[src/rtl/hoaa_sub_serial.sv]
// Bit-serial a-b (a + ~b + 1), LSB first, with an approximate OR-based LSB stage.
// Define HOAA_EXACT_LSB_EN to make bit 0 an exact full adder (exact subtraction).
module hoaa_sub_serial #(
  parameter int unsigned WIDTH = 8
) (
  input  logic             clk,
  input  logic             rst_n,
  input  logic             in_valid,
  output logic             in_ready,
  input  logic [WIDTH-1:0] a,
  input  logic [WIDTH-1:0] b,
  output logic             out_valid,
  input  logic             out_ready,
  output logic [WIDTH-1:0] diff,
  output logic             borrow_out
);

  localparam int unsigned IW = (WIDTH > 1) ? $clog2(WIDTH) : 1;

  typedef enum logic [1:0] {IDLE, RUN, DONE} state_t;

  state_t           state, state_d;
  logic [WIDTH-1:0] a_q, b_q, a_d, b_d, diff_d;
  logic [IW-1:0]    idx, idx_d;
  logic             carry, carry_d;
  logic             in_ready_d, out_valid_d, borrow_d;
  logic             a_bit, nb_bit, s_bit, c_bit, last;

  // One adder stage on the selected bit; bit 0 carries the +1 of the negation.
  always_comb begin
    a_bit  = a_q[idx];
    nb_bit = ~b_q[idx];
    s_bit  = a_bit ^ nb_bit ^ carry;
    c_bit  = (a_bit & nb_bit) | (carry & (a_bit ^ nb_bit));
    if (idx == '0) begin
`ifdef HOAA_EXACT_LSB_EN
      s_bit = ~(a_bit ^ nb_bit);
      c_bit = a_bit | nb_bit;
`else
      // (a0|1) collapses: sum = 1^~b0, carry = ~b0
      s_bit = ~nb_bit;
      c_bit = nb_bit;
`endif
    end
  end

  assign last = (idx == IW'(WIDTH - 1));

  // Next-state and next-output logic
  always_comb begin
    state_d  = state;
    a_d      = a_q;
    b_d      = b_q;
    idx_d    = idx;
    carry_d  = carry;
    diff_d   = diff;
    borrow_d = borrow_out;
    case (state)
      IDLE: begin
        if (in_ready && in_valid) begin
          a_d     = a;
          b_d     = b;
          idx_d   = '0;
          carry_d = 1'b0;
          state_d = RUN;
        end
      end
      RUN: begin
        diff_d[idx] = s_bit;
        carry_d     = c_bit;
        idx_d       = idx + IW'(1);
        if (last) begin
          borrow_d = ~c_bit;
          idx_d    = '0;
          state_d  = DONE;
        end
      end
      DONE: begin
        if (out_ready) state_d = IDLE;
      end
      default: state_d = IDLE;
    endcase
    in_ready_d  = (state_d == IDLE);
    out_valid_d = (state_d == DONE);
  end

  // State and registered outputs
  always_ff @(posedge clk or negedge rst_n) begin
    if (!rst_n) begin
      state      <= IDLE;
      a_q        <= '0;
      b_q        <= '0;
      idx        <= '0;
      carry      <= 1'b0;
      diff       <= '0;
      borrow_out <= 1'b0;
      in_ready   <= 1'b0;
      out_valid  <= 1'b0;
    end else begin
      state      <= state_d;
      a_q        <= a_d;
      b_q        <= b_d;
      idx        <= idx_d;
      carry      <= carry_d;
      diff       <= diff_d;
      borrow_out <= borrow_d;
      in_ready   <= in_ready_d;
      out_valid  <= out_valid_d;
    end
  end

endmodule

[config.mk]
export PLATFORM = ihp-sg13g2
export DESIGN_NAME = hoaa_sub_serial
export DESIGN_NICKNAME = d
export VERILOG_FILES = /design/src/rtl/hoaa_sub_serial.sv
export SDC_FILE = /design/constraint.sdc
export NUM_CORES = 1
export LEC_CHECK = 0
export ABC_AREA = 1
export BUFFER_PORTS_ARGS = -buffer_cell sg13g2_buf_2
export CAP_MARGIN = 20
export CORE_AREA = 18 18 129 132
export CTS_CLUSTER_DIAMETER = 30
export CTS_CLUSTER_SIZE = 6
export DETAILED_ROUTE_END_ITERATION = 8
export DIE_AREA = 0 0 147 150
export SLEW_MARGIN = 20
export SYNTH_ARGS = -nofsm -noshare
export SYNTH_HDL_FRONTEND = slang
export SYNTH_SLANG_ARGS = --single-unit
[constraint.sdc]
create_clock -name clk -period 1 [get_ports clk]
set_input_delay 0 -clock clk [delete_from_list [all_inputs] [get_ports clk]]
set_output_delay 0 -clock clk [all_outputs]
set_load 0.005 [all_outputs]
Word level (Yosys, flattened, before mapping)
Index checks and enable logic that the tools add are counted.
{ "word_totals": {"output_inout_bits": 11, "regBits": 33, "word_cells": 51, "inputBits": 20} }
{ "op_classes": {"n_lt_le_gt_ge": 2, "bitwise_logic": 7, "muxes": 18, "n_reduce_logical": 9, "n_addsub": 1, "eq_ne": 5} }
{ "op_table": {"columns": ["operator", "count"], "rows": [
  ["$bwmux 8", 1],
  ["$bmux 1 s3", 2],
  ["$mux 1", 6],
  ["$mux 2", 3],
  ["$mux 3", 2],
  ["$pmux 2 s3", 1],
  ["$pmux 3 s2", 1],
  ["$reduce_and 2->1", 3],
  ["$eq 2x2->1 const B", 2],
  ["$logic_not 2->1", 2],
  ["$lt 3x4->1 const B", 1],
  ["$add 3x1->3 const B", 1],
  ["$demux 1 s3", 1],
  ["$eq 3x3->1 const B", 1],
  ["$ge 3x1->1 const B", 1],
  ["$logic_not 3->1", 1],
  ["$and 1x1->1", 2],
  ["$eq 2x1->1 const B", 1],
  ["$logic_and 1x1->1", 2],
  ["$ne 2x2->1 const B", 1],
  ["$not 1->1", 2],
  ["$pmux 1 s2", 1],
  ["$reduce_bool 2->1", 1],
  ["$xor 1x1->1", 2],
  ["$or 1x1->1", 1]
]} }

Depth between registers and ports, before layout
Gate-level depths: netlist of the first run.
{ "logic_depth": {"depth_word": 8, "mapped_depth": 14, "mapped_depth_nobuf": 14} }

Least setup slack after synthesis of the first run
Ideal clock, no wire load.
{ "synth_path": {"path_kind": "register -> register", "start": "register idx[0]", "end": "register carry", "setup_slack_ps": -65, "required_time_ps": 883, "arrival_time_ps": 948, "path_buffers": 1, "stages_incl_launch_ff": 14, "path_cell_list": "dfrbpq_1 -> buf_8 -> nand2_2 -> nand3_1 -> nand2_2 -> inv_2 -> nand2_2 -> nand2_2 -> nand3_1 -> nand2_2 -> nand2_2 -> nand2_1 -> nand2_1 -> nand2_1"} }
{ "synth_between": {"elab_chain_cells": 8, "elab_cells_between_ends": 12, "cone_classes": "6 x mux; 5 x bitwise; 1 x reduce/logical"} }
{ "synth_lines": {"columns": ["item", "line", "rtl"], "rows": [
  ["start: declaration", "24", "logic [IW-1:0] idx, idx_d;"],
  ["start signal: assignment", "103", "idx <= idx_d;"],
  ["$bmux 1 s3", "32", "nb_bit = ~b_q[idx];"],
  ["$mux 1 (implied by the code)", "32", null],
  ["$not 1->1", "32", null],
  ["$xor 1x1->1", "34", "c_bit = (a_bit & nb_bit) | (carry & (a_bit ^ nb_bit));"],
  ["$and 1x1->1", "34", null],
  ["$or 1x1->1", "34", null],
  ["$mux 1 *", "35", "if (idx == '0) begin"],
  ["$pmux 1 s2 *", "58", "case (state)"],
  ["end signal: assignment", "104", "carry <= carry_d;"],
  ["end: declaration", "25", "logic carry, carry_d;"]
]} }
Every way passes the cells marked *; elsewhere a longest branch is shown, timed or not. The select of a mux whose other input is x is not followed.
A chain may end at the register's enable or synchronous reset.

Worst setup path after layout of the first run
{ "layout_path": {"start": "register idx[0]", "end": "register diff[4]"} }
{ "layout_between": {"elab_chain_cells": 7, "elab_cells_between_ends": 15, "cone_classes": "2 x order compare; 8 x mux; 3 x bitwise; 2 x reduce/logical"} }
{ "layout_lines": {"columns": ["item", "line", "rtl"], "rows": [
  ["$bmux 1 s3", "32", null],
  ["$mux 1 (implied by the code)", "32", null],
  ["$not 1->1", "32", null],
  ["$xor 1x1->1 (2 in series)", "33", "s_bit = a_bit ^ nb_bit ^ carry;"],
  ["$mux 1", "35", null],
  ["$bwmux 8 *", "69", "diff_d[idx] = s_bit;"],
  ["end signal: assignment", "105", "diff <= diff_d;"],
  ["end: declaration", "14", "output logic [WIDTH-1:0] diff,"]
]} }
Marked as above.

==> results.py, run 1 <==
metrics = {
    "run_status": {
        "status": "complete, but fails checks",
        "failed_checks": "negative setup slack",
    },
    "finish": {
        "drive_gt1_share_pct": 36.1,
        "synthToLayoutAreaGrowth_pct": 35.0,
        "diodes": 0,
        "stdcell_area_um2": 4070,
        "fillCellCount": 803,
        "fin_util_pct": 33.6,
        "nNetsFinal": 295,
    },
    "drt": {
        "vias": 1398,
        "drc": 0,
        "drt_iter0_markers": 63,
        "wl_per_cell_um": 19.9,
        "final_antenna_net_count": 0,
        "firstDrtPassIters": 4,
        "via_per_inst": 4.99,
        "totalWireLength_um": 5560,
    },
    "power": {
        "max-vdd-ir-drop_v": 0.0153,
        "p_leak_nw": 525,
        "power.density_nw_per_um2": 1470,
    },
    "global_route": {
        "antenna_found_initial": 0,
        "track_usage_pct": 3.68,
        "grt_pass1_wl_um": 8760,
        "overflow": 0,
        "grt_pass1_vias": 1444,
        "grt_max_degree": 9,
    },
    "yosys": {
        "synthTopCellsByCount": "dfrbpq_1, nand2_1, nand2_2",
        "yosysTopAreaCellShare_pct": 52.0,
        "yosys.area_share.simple_pct": 28.8,
        "synth_xor_xnor_area_share_pct": 0,
        "synth-compound-area-share_pct": 5.84,
        "yosys_warnings": 1,
        "synth_area_leader_cell": "dfrbpq_1",
        "ys.flop_type": "dfrbpq_1",
        "synth.distinct_cells": 19,
        "yosys-top-cells-area": "dfrbpq_1, mux2_1, nand2_2",
        "synthCells": 184,
        "synth.avg_cell_area_um2": 16.4,
        "ys_ff_latch": 32,
        "synth.area.mux_share_pct": 8.43,
        "syn_nets": 204,
        "syn_area_um2": 3010,
        "synth-seq-area-share_pct": 52.0,
        "synth_comb_area_leader": "simple AND/OR/NAND/NOR gates",
    },
    "die": {
        "dieArea_um2": 22100,
        "taps": 0,
        "rows": 29,
        "core_region_area_um2": 12100,
        "ios": 31,
        "die_width_um": 147,
        "die_h_um": 150,
        "start_util_pct": 24.9,
    },
    "hold_path": {
        "hp-class": "input port to async pin",
    },
    "clocking": {
        "max-clock-path-buffers": 2,
        "clk_pin_slew_ns": 0.04,
        "tritoncts": "built",
        "htree_num_levels": 3,
        "clockRootBuffer": "buf_4",
        "cts_made_buffers": 9,
        "cts_sinks": 32,
        "insertion_delay_ns": 0.22,
    },
    "setup_path": {
        "cp_common_cell": "nand2_2",
        "crit_chain": "buf_2 > nor2_2 > nor2_2 > nand2b_2 > nand2_2 > inv_2 > nand2_2 > nand2_2 > nand3_1 > nand2_2 > nand2_2 > buf_8 > nand3_1 > nand2_1",
        "path_max_fanout": 7,
        "crit_slowest_cell": "dfrbpq_2",
        "criticalPathCategory": "flop to flop",
        "reg2reg_to": "diff[4]",
        "end_kind": "flop",
        "reg2reg_depth": 14,
        "rrSetupSlack_ns": -0.17,
        "start_kind": "flop",
        "worstPathRequired_ns": 1.10,
        "worst_ep_arrival_time_ns": 1.27,
        "slowest_delay_ns": 0.22,
        "r2r-start": "idx[0]",
        "startpoint": "idx[0]",
    },
    "timing": {
        "final.period_utilization_pct": 117,
        "layout_min_cycle_time_ns": 1.17,
        "finalHoldViolCount": 0,
        "max_freq_mhz": 858,
        "maxSlewViolCount": 0,
        "drv_fanout": 0,
        "slew_headroom_pct": 91.6,
        "worstMarginPinSlew_ns": 0.210,
        "skew_ns": 0.00367,
        "rsz0062_at_grt": "yes",
        "setup-violations-final": 10,
        "worst_slack_ns": -0.166,
        "tns_ns": -1.46,
    },
    "run": {
        "maxCapViolations": 0,
    },
    "placement": {
        "hpwl_um": 4280,
        "port-buffer-count": 30,
        "pre_cts_slack_ns": -0.168,
        "postPlaceCellArea_um2": 3500,
        "gp_congestion": 0.472,
    },
}
## layout by cell type, fill, tap and decap left out, drive strengths merged
| cell type | count |
|---|---|
| buf | 82 |
| nand2 | 54 |
| dfrbpq | 32 |
| nor2 | 30 |
| dlygate4sd3 | 17 |
| inv | 17 |
| mux2 | 14 |
| o21ai | 12 |
| nand3 | 11 |
| a21oi | 6 |
| nand2b | 3 |
| nor3 | 1 |
| a21o | 1 |
## layout make-up
type,instances,area (um2),share of cell area (%)
timing repair buffer,83,864,21.2
sequential,32,1570,38.7
multi-input combinational,132,1340,32.9
clock buffer,16,181,4.46
inverter,17,112,2.77
## metrics by stage
| step | instances | power (mW) | hold slack [ns] |
|---|---|---|---|
| detailed placement | 240 | 5.04 | 0.178 |
| global route | 280 | 6.42 | 0.00957 |
| CTS | 278 | 6.01 | 0.0247 |
| finish | 280 | 6.00 | 0.0256 |
| floorplan | 184 | 4.24 | 0.0970 |
| global placement | 240 | 4.98 | 0.177 |
## worst max path at each step
stage               endpoint  slack, ns  cells past startpoint
floorplan              carry      -0.02                     14
global placement     diff[0]      -0.11                     13
detailed placement   diff[4]      -0.17                     13
CTS                  diff[4]      -0.15                     13
global route         diff[4]      -0.23                     14
finish               diff[4]      -0.17                     14
## power by group
part / internal, mW / switching (mW)
clock: 0.407 / 0.316
sequential: 2.57 / 0.244
combinational: 1.18 / 1.28
## critical path: cells and delay by family, from the launching register on
family,cells,cell delay (ns)
AND/OR/NAND/NOR,11,0.60
buffers and inverters,3,0.23
flip-flops,1,0.22
## routing by layer
metal   GRT usage [%]  routed length (um)  part of all wire (%)
Metal3           6.02                2400                    43
Metal5              0                   0                     0
Metal2           9.07                3110                    56
Metal4              0                  51                  0.92
## what timing repair did
action,4_1_cts,5_1_grt
endpoints found under the hold margin,17,0
setup buffers,5,2
gates resized for setup,9,6
endpoints found under the setup margin,10,25
pin swaps,7,1
hold buffers,17,0
## cell families (layout without fill, tap and decap cells)
logic type             after synthesis  after routing
AO/OA/AOI/OAI                       19             19
buffers and inverters               20            116
flip-flops                          32             32
multiplexers                        14             14
AND/OR/NAND/NOR                     99             99
## sequential cells by signal, indices dropped and copies added (netlist names)
| name | count |
|---|---|
| a_q | 8 |
| b_q | 8 |
| borrow_out | 1 |
| carry | 1 |
| diff | 8 |
| idx | 3 |
| in_ready | 1 |
| out_valid | 1 |
| state | 1 |
(Power assumes the default switching activity.)
==> run 2, diff against run 1 <==
--- a/config.mk
+++ b/config.mk
@@ -5,14 +5,15 @@
 export SDC_FILE = /design/constraint.sdc
 export NUM_CORES = 1
 export LEC_CHECK = 0
-export ABC_AREA = 1
 export BUFFER_PORTS_ARGS = -buffer_cell sg13g2_buf_2
 export CAP_MARGIN = 20
-export CORE_AREA = 18 18 129 132
+export CORE_AREA = 18 18 97 100
 export CTS_CLUSTER_DIAMETER = 30
 export CTS_CLUSTER_SIZE = 6
 export DETAILED_ROUTE_END_ITERATION = 8
-export DIE_AREA = 0 0 147 150
+export DIE_AREA = 0 0 115 118
+export PLACE_DENSITY = 0.7
+export SETUP_SLACK_MARGIN = 0.02
 export SLEW_MARGIN = 20
 export SYNTH_ARGS = -nofsm -noshare
 export SYNTH_HDL_FRONTEND = slang
==> run 2 against run 1 <==
  * The flow still finishes with violations (negative setup slack)
  * Highest routed layer unchanged
  * Clock power shrank 2%
  * Register-to-register slack worse by 0.09 ns
  * Clock-buffer cell count did not move
  * Sequential cell count unchanged
  * Critical path depth shrank 8
  * Combinational power decreased by 16%
  * Sequential share of layout area rose by 3.6 points
  * Setup slack got worse by 0.086 ns
  * Die area decreased by 38%
  * Critical endpoint is now diff[1]
  * Largest cell class unchanged
==> results.py, run 2 <==
metrics = {
    "timing": {
        "final.period_utilization_pct": 125,
        "tns_ns": -2.20,
        "worstMarginPinSlew_ns": 0.230,
        "max_freq_mhz": 799,
        "skew_ns": 0.00472,
        "drv_fanout": 0,
        "rsz0062_at_grt": "yes",
        "setup-violations-final": 10,
        "finalHoldViolCount": 0,
        "layout_min_cycle_time_ns": 1.25,
        "maxSlewViolCount": 0,
        "worst_slack_ns": -0.252,
        "slew_headroom_pct": 90.8,
    },
    "finish": {
        "nNetsFinal": 227,
        "drive_gt1_share_pct": 26.4,
        "diodes": 0,
        "reg.largest.list": "a_q x8, b_q x8, diff x8",
        "multiInputGateArea_um2": 1050,
        "layout_commonest_cell": "buf_1",
        "fillCellCount": 325,
        "seq_area_um2": 1570,
        "fin_cells": 212,
        "synthToLayoutAreaGrowth_pct": 37.5,
        "final_cell_mix": "buf_1, buf_2, dfrbpq_1, mux2_1, dlygate4sd3_1",
        "fin_util_pct": 59.5,
    },
    "global_route": {
        "grt_pass1_wl_um": 7540,
        "grt_max_degree": 9,
        "track_usage_pct": 5.31,
        "antenna_found_initial": 0,
        "grt_pass1_vias": 1172,
        "overflow": 0,
    },
    "yosys": {
        "synth.most_common_cell": "dfrbpq_1",
        "synth-seq-area-share_pct": 58.0,
        "yosysTopAreaCellShare_pct": 58.0,
        "yosys_warnings": 1,
        "ys.flop_type": "dfrbpq_1",
        "yosys-top-cells-area": "dfrbpq_1, mux2_1, mux4_1",
        "synthTopCellsByCount": "dfrbpq_1, mux2_1, nand2_1",
        "syn_area_um2": 2700,
        "synthCells": 114,
        "syn_nets": 134,
        "synth.avg_cell_area_um2": 23.7,
        "synth_area_leader_cell": "dfrbpq_1",
        "ys_ff_latch": 32,
        "synth.distinct_cells": 21,
    },
    "die": {
        "die_h_um": 118,
        "die_width_um": 115,
        "taps": 0,
        "rows": 21,
        "core_region_area_um2": 6250,
        "dieArea_um2": 13600,
        "start_util_pct": 43.3,
        "ios": 31,
    },
    "setup_path": {
        "end_kind": "flop",
        "worstPathRequired_ns": 1.10,
        "start_kind": "flop",
        "criticalPathCategory": "flop to flop",
        "rrSetupSlack_ns": -0.25,
        "startpoint": "idx[0]",
        "path_max_fanout": 7,
        "worst_ep_arrival_time_ns": 1.35,
        "r2r-start": "idx[0]",
    },
    "drt": {
        "firstDrtPassIters": 4,
        "drt_iter0_markers": 72,
        "via_per_inst": 5.33,
        "vias": 1131,
        "final_antenna_net_count": 0,
        "drc": 0,
        "wl_per_cell_um": 23.4,
        "totalWireLength_um": 4950,
    },
    "clocking": {
        "clk_pin_slew_ns": 0.04,
        "insertion_delay_ns": 0.22,
        "htree_num_levels": 3,
        "tritoncts": "built",
        "clockRootBuffer": "buf_4",
        "cts_sinks": 32,
        "cts_made_buffers": 9,
        "max-clock-path-buffers": 2,
    },
    "run": {
        "maxCapViolations": 0,
    },
    "power": {
        "max-vdd-ir-drop_v": 0.0111,
        "p_leak_nw": 185,
        "power.density_nw_per_um2": 1520,
    },
    "placement": {
        "port-buffer-count": 30,
        "dp.cells": 175,
        "hpwl_um": 3490,
        "gp_congestion": 0.493,
    },
    "hold_path": {
        "hp-class": "input port to async pin",
    },
    "run_status": {
        "status": "complete, but fails checks",
        "failed_checks": "negative setup slack",
    },
}
==> run 2: critical path, stage by stage, from the launching register on <==
cell and delay [ns]:
dfrbpq_2 0.25, mux2_2 0.20, mux4_1 0.22, mux2_1 0.14
xor2_1 0.10, buf_2 0.11, mux2_1 0.12
==> run 2: path summary, 6_finish.rpt <==
kind	end	depth (start not counted)
setup / recovery	diff[1]	6
hold reg to reg	diff[5]	1
setup reg to reg	diff[1]	6
max in group asynchronous	a_q[4]	2
min in group clk	state[0]	4
hold / removal	b_q[7]	1
==> run 2: cell type report <==
cell class | instances | share of cell area (%)
clock buffers | 16 | 4.88
multi-input cells | 73 | 28.2
inverters | 4 | 0.586
flip-flops and latches | 32 | 42.3
repair buffers | 87 | 24.0
==> run 2: power by group <==
group | internal (mW) | switching [mW]
Clock | 0.407 | 0.303
Combinational | 1.27 | 0.793
Sequential | 2.60 | 0.261
Total | 4.28 | 1.36
==> run 2: layer usage <==
layer | GRT usage (%) | wire [um]
Metal5 | 0 | 0
Metal4 | 0 | 99
Metal3 | 7.67 | 1960
Metal2 | 14.2 | 2890
==> run 2: cell families (layout without fill, tap and decap cells) <==
group | Yosys count | in the layout | share of synthesized area (%)
mux | 34 | 34 | 25.2
flops | 32 | 32 | 58.0
simple gates | 30 | 30 | 9.73
buf+inv | 9 | 107 | 3.69
compound gates | 8 | 8 | 2.82
xor+xnor | 1 | 1 | 0.537
==> run 2: through the flow <==
step	instance area, um2	hold slack, ns	power, mW	setup WS, ns
CTS	3670	0.0302	5.58	-0.229
detailed placement	3180	0.193	4.71	-0.284
global route	3720	0.0201	5.95	-0.305
finish	3720	0.0362	5.63	-0.252
floorplan	2710	0.0970	4.09	-0.253
global placement	3180	0.191	4.63	-0.238
==> run 2: repair_timing <==
action	CTS	global route
setup buffers	1	3
gates resized for setup	4	7
hold buffers	17	0
setup endpoints to repair	11	23
hold endpoints to repair	17	0
pin swaps	1	3
==> run 3, diff against run 2 <==
--- a/config.mk
+++ b/config.mk
@@ -5,14 +5,14 @@
 export SDC_FILE = /design/constraint.sdc
 export NUM_CORES = 1
 export LEC_CHECK = 0
-export BUFFER_PORTS_ARGS = -buffer_cell sg13g2_buf_2
 export CAP_MARGIN = 20
 export CORE_AREA = 18 18 97 100
 export CTS_CLUSTER_DIAMETER = 30
 export CTS_CLUSTER_SIZE = 6
 export DETAILED_ROUTE_END_ITERATION = 8
 export DIE_AREA = 0 0 115 118
-export PLACE_DENSITY = 0.7
+export DONT_BUFFER_PORTS = 1
+export HOLD_SLACK_MARGIN = 0.08
 export SETUP_SLACK_MARGIN = 0.02
 export SLEW_MARGIN = 20
 export SYNTH_ARGS = -nofsm -noshare
==> run 3 against run 2 <==
  * The run still ends with negative setup slack unresolved
  * Combinational power shrank 8%
  * Non-clock buffer count shrank 19
  * Highest routed layer unchanged
  * Clock skew is essentially flat
  * Critical path depth is the same
  * Clock power is essentially flat
==> results.py, run 3 (synthesis gave the netlist of run 2 again) <==
metrics = {
    "run_status": {
        "status": "complete, but fails checks",
        "failed_checks": "negative setup slack",
    },
    "timing": {
        "maxSlewViolCount": 0,
        "skew_ns": 0.00440,
        "layout_min_cycle_time_ns": 1.23,
        "setup-violations-final": 10,
        "finalHoldViolCount": 0,
        "rsz0062_at_grt": "yes",
        "final.period_utilization_pct": 123,
        "max_freq_mhz": 813,
        "slew_headroom_pct": 90.8,
        "worst_slack_ns": -0.231,
        "drv_fanout": 0,
        "worstMarginPinSlew_ns": 0.230,
    },
    "setup_path": {
        "worst_ep_arrival_time_ns": 1.33,
        "crit_chain": "mux2_2 > mux4_1 > mux2_1 > xor2_1 > buf_2 > mux2_1",
        "cp_common_cell": "mux2_1",
        "crit_slowest_cell": "dfrbpq_2",
        "slowest_delay_ns": 0.23,
        "worstPathRequired_ns": 1.10,
        "end_kind": "flop",
        "path_max_fanout": 7,
        "criticalPathCategory": "flop to flop",
        "reg2reg_depth": 6,
        "start_kind": "flop",
    },
    "run": {
        "maxCapViolations": 0,
    },
    "clocking": {
        "htree_num_levels": 3,
        "tritoncts": "built",
        "max-clock-path-buffers": 2,
        "cts_sinks": 32,
        "insertion_delay_ns": 0.22,
        "clk_pin_slew_ns": 0.04,
        "clockRootBuffer": "buf_4",
        "cts_made_buffers": 9,
    },
    "global_route": {
        "grt_max_degree": 33,
        "track_usage_pct": 4.68,
        "antenna_found_initial": 0,
        "overflow": 0,
        "grt_pass1_wl_um": 6590,
        "grt_pass1_vias": 1042,
    },
    "placement": {
        "postPlaceCellArea_um2": 2930,
        "gp_congestion": 0.489,
        "port-buffer-count": 0,
        "dp.cells": 149,
        "hpwl_um": 3060,
    },
    "drt": {
        "via_per_inst": 5.33,
        "firstDrtPassIters": 4,
        "drc": 0,
        "drt_iter0_markers": 41,
        "vias": 1029,
        "wl_per_cell_um": 23.4,
        "totalWireLength_um": 4520,
        "final_antenna_net_count": 0,
    },
    "finish": {
        "fin_cells": 193,
        "layout_commonest_cell": "buf_1",
        "diodes": 0,
        "multiInputGateArea_um2": 1060,
        "synthToLayoutAreaGrowth_pct": 30.1,
        "reg.largest.list": "a_q x8, b_q x8, diff x8",
        "final_cell_mix": "buf_1, dfrbpq_1, mux2_1, dlygate4sd3_1, buf_4",
        "drive_gt1_share_pct": 14.5,
        "seq_area_um2": 1570,
        "stdcell_area_um2": 3520,
        "nNetsFinal": 208,
        "fillCellCount": 327,
    },
    "power": {
        "swShare_pct": 23.6,
        "power.density_nw_per_um2": 1550,
        "report.power.total_mw": 5.46,
        "max-vdd-ir-drop_v": 0.0204,
        "comb_power_share_pct": 34.9,
        "intPower_mw": 4.17,
        "p_leak_nw": 196,
        "seq_power_share_pct": 52.1,
        "clockPowerShare_pct": 13.0,
        "p_sw_mw": 1.29,
    },
    "die": {
        "taps": 0,
        "die_h_um": 118,
        "start_util_pct": 43.3,
        "die_width_um": 115,
        "rows": 21,
        "dieArea_um2": 13600,
        "ios": 31,
        "core_region_area_um2": 6250,
    },
    "hold_path": {
        "min_path_cells": 4,
        "hp-class": "input port to flop",
    },
}
[run 3: path summary, 6_finish.rpt]
| kind | slack [ns] | from | to |
|---|---|---|---|
| worst max-delay path | -0.23 | idx[0] | diff[1] |
| worst min-delay path | 0.10 | in_valid | carry |
| worst max register to register | -0.23 | idx[0] | diff[1] |
| worst min register to register | 0.33 | diff[7] | diff[7] |
| max in group asynchronous | 0.15 | rst_n | idx[1] |
| min in group asynchronous | 0.54 | rst_n | idx[2] |
[run 3: power groups by stage]
| stage | registers (mW) | logic [mW] | clock network [mW] |
|---|---|---|---|
| floorplan | 2.78 | 1.31 | 0 |
| global placement | 2.87 | 1.66 | 0 |
| detailed placement | 2.88 | 1.70 | 0 |
| CTS | 2.87 | 1.88 | 0.731 |
| global route | 2.91 | 2.09 | 0.789 |
| finish | 2.84 | 1.91 | 0.710 |
[run 3: critical path, delay by kind of cell (launching register included)]
kind / cells / cell delay [ns]
xor gates and xnor gates: 1 / 0.10
buffers and inverters: 1 / 0.11
DFF: 1 / 0.23
muxes: 4 / 0.67
[run 3: repair_timing]
item | 4_1_cts | 5_1_grt
hold endpoints to repair | 50 | 0
endpoints found under the setup margin | 14 | 28
pin swaps | 2 | 2
setup buffers | 1 | 3
hold buffers | 18 | 0
resized for setup | 8 | 4
[run 3: metrics by stage]
step                hold WS, ns  TNS (ns)  utilization [%]  setup WS [ns]
global placement          0.117     -2.19             46.9         -0.244
CTS                      0.0959     -3.78             55.1         -0.235
global route              0.106     -2.88             56.3         -0.306
detailed placement        0.113     -2.61             46.9         -0.290
finish                    0.104     -2.03             56.3         -0.231
floorplan                0.0970     -1.91                -         -0.253
[run 3: final cells by class]
type | instances | share of cell area (%)
clock buffers | 16 | 5.16
inverters | 4 | 0.619
multi-input cells | 73 | 30.1
flip-flops and latches | 32 | 44.6
repair buffers | 68 | 19.5
[run 3: layer usage]
layer	routed length [um]	up-vias	global-route usage (%)
Metal5	0	-	0
Metal4	92	0	0.136
Metal3	1940	13	7.01
Metal2	2490	428	12.0
Metal1	-	588	-
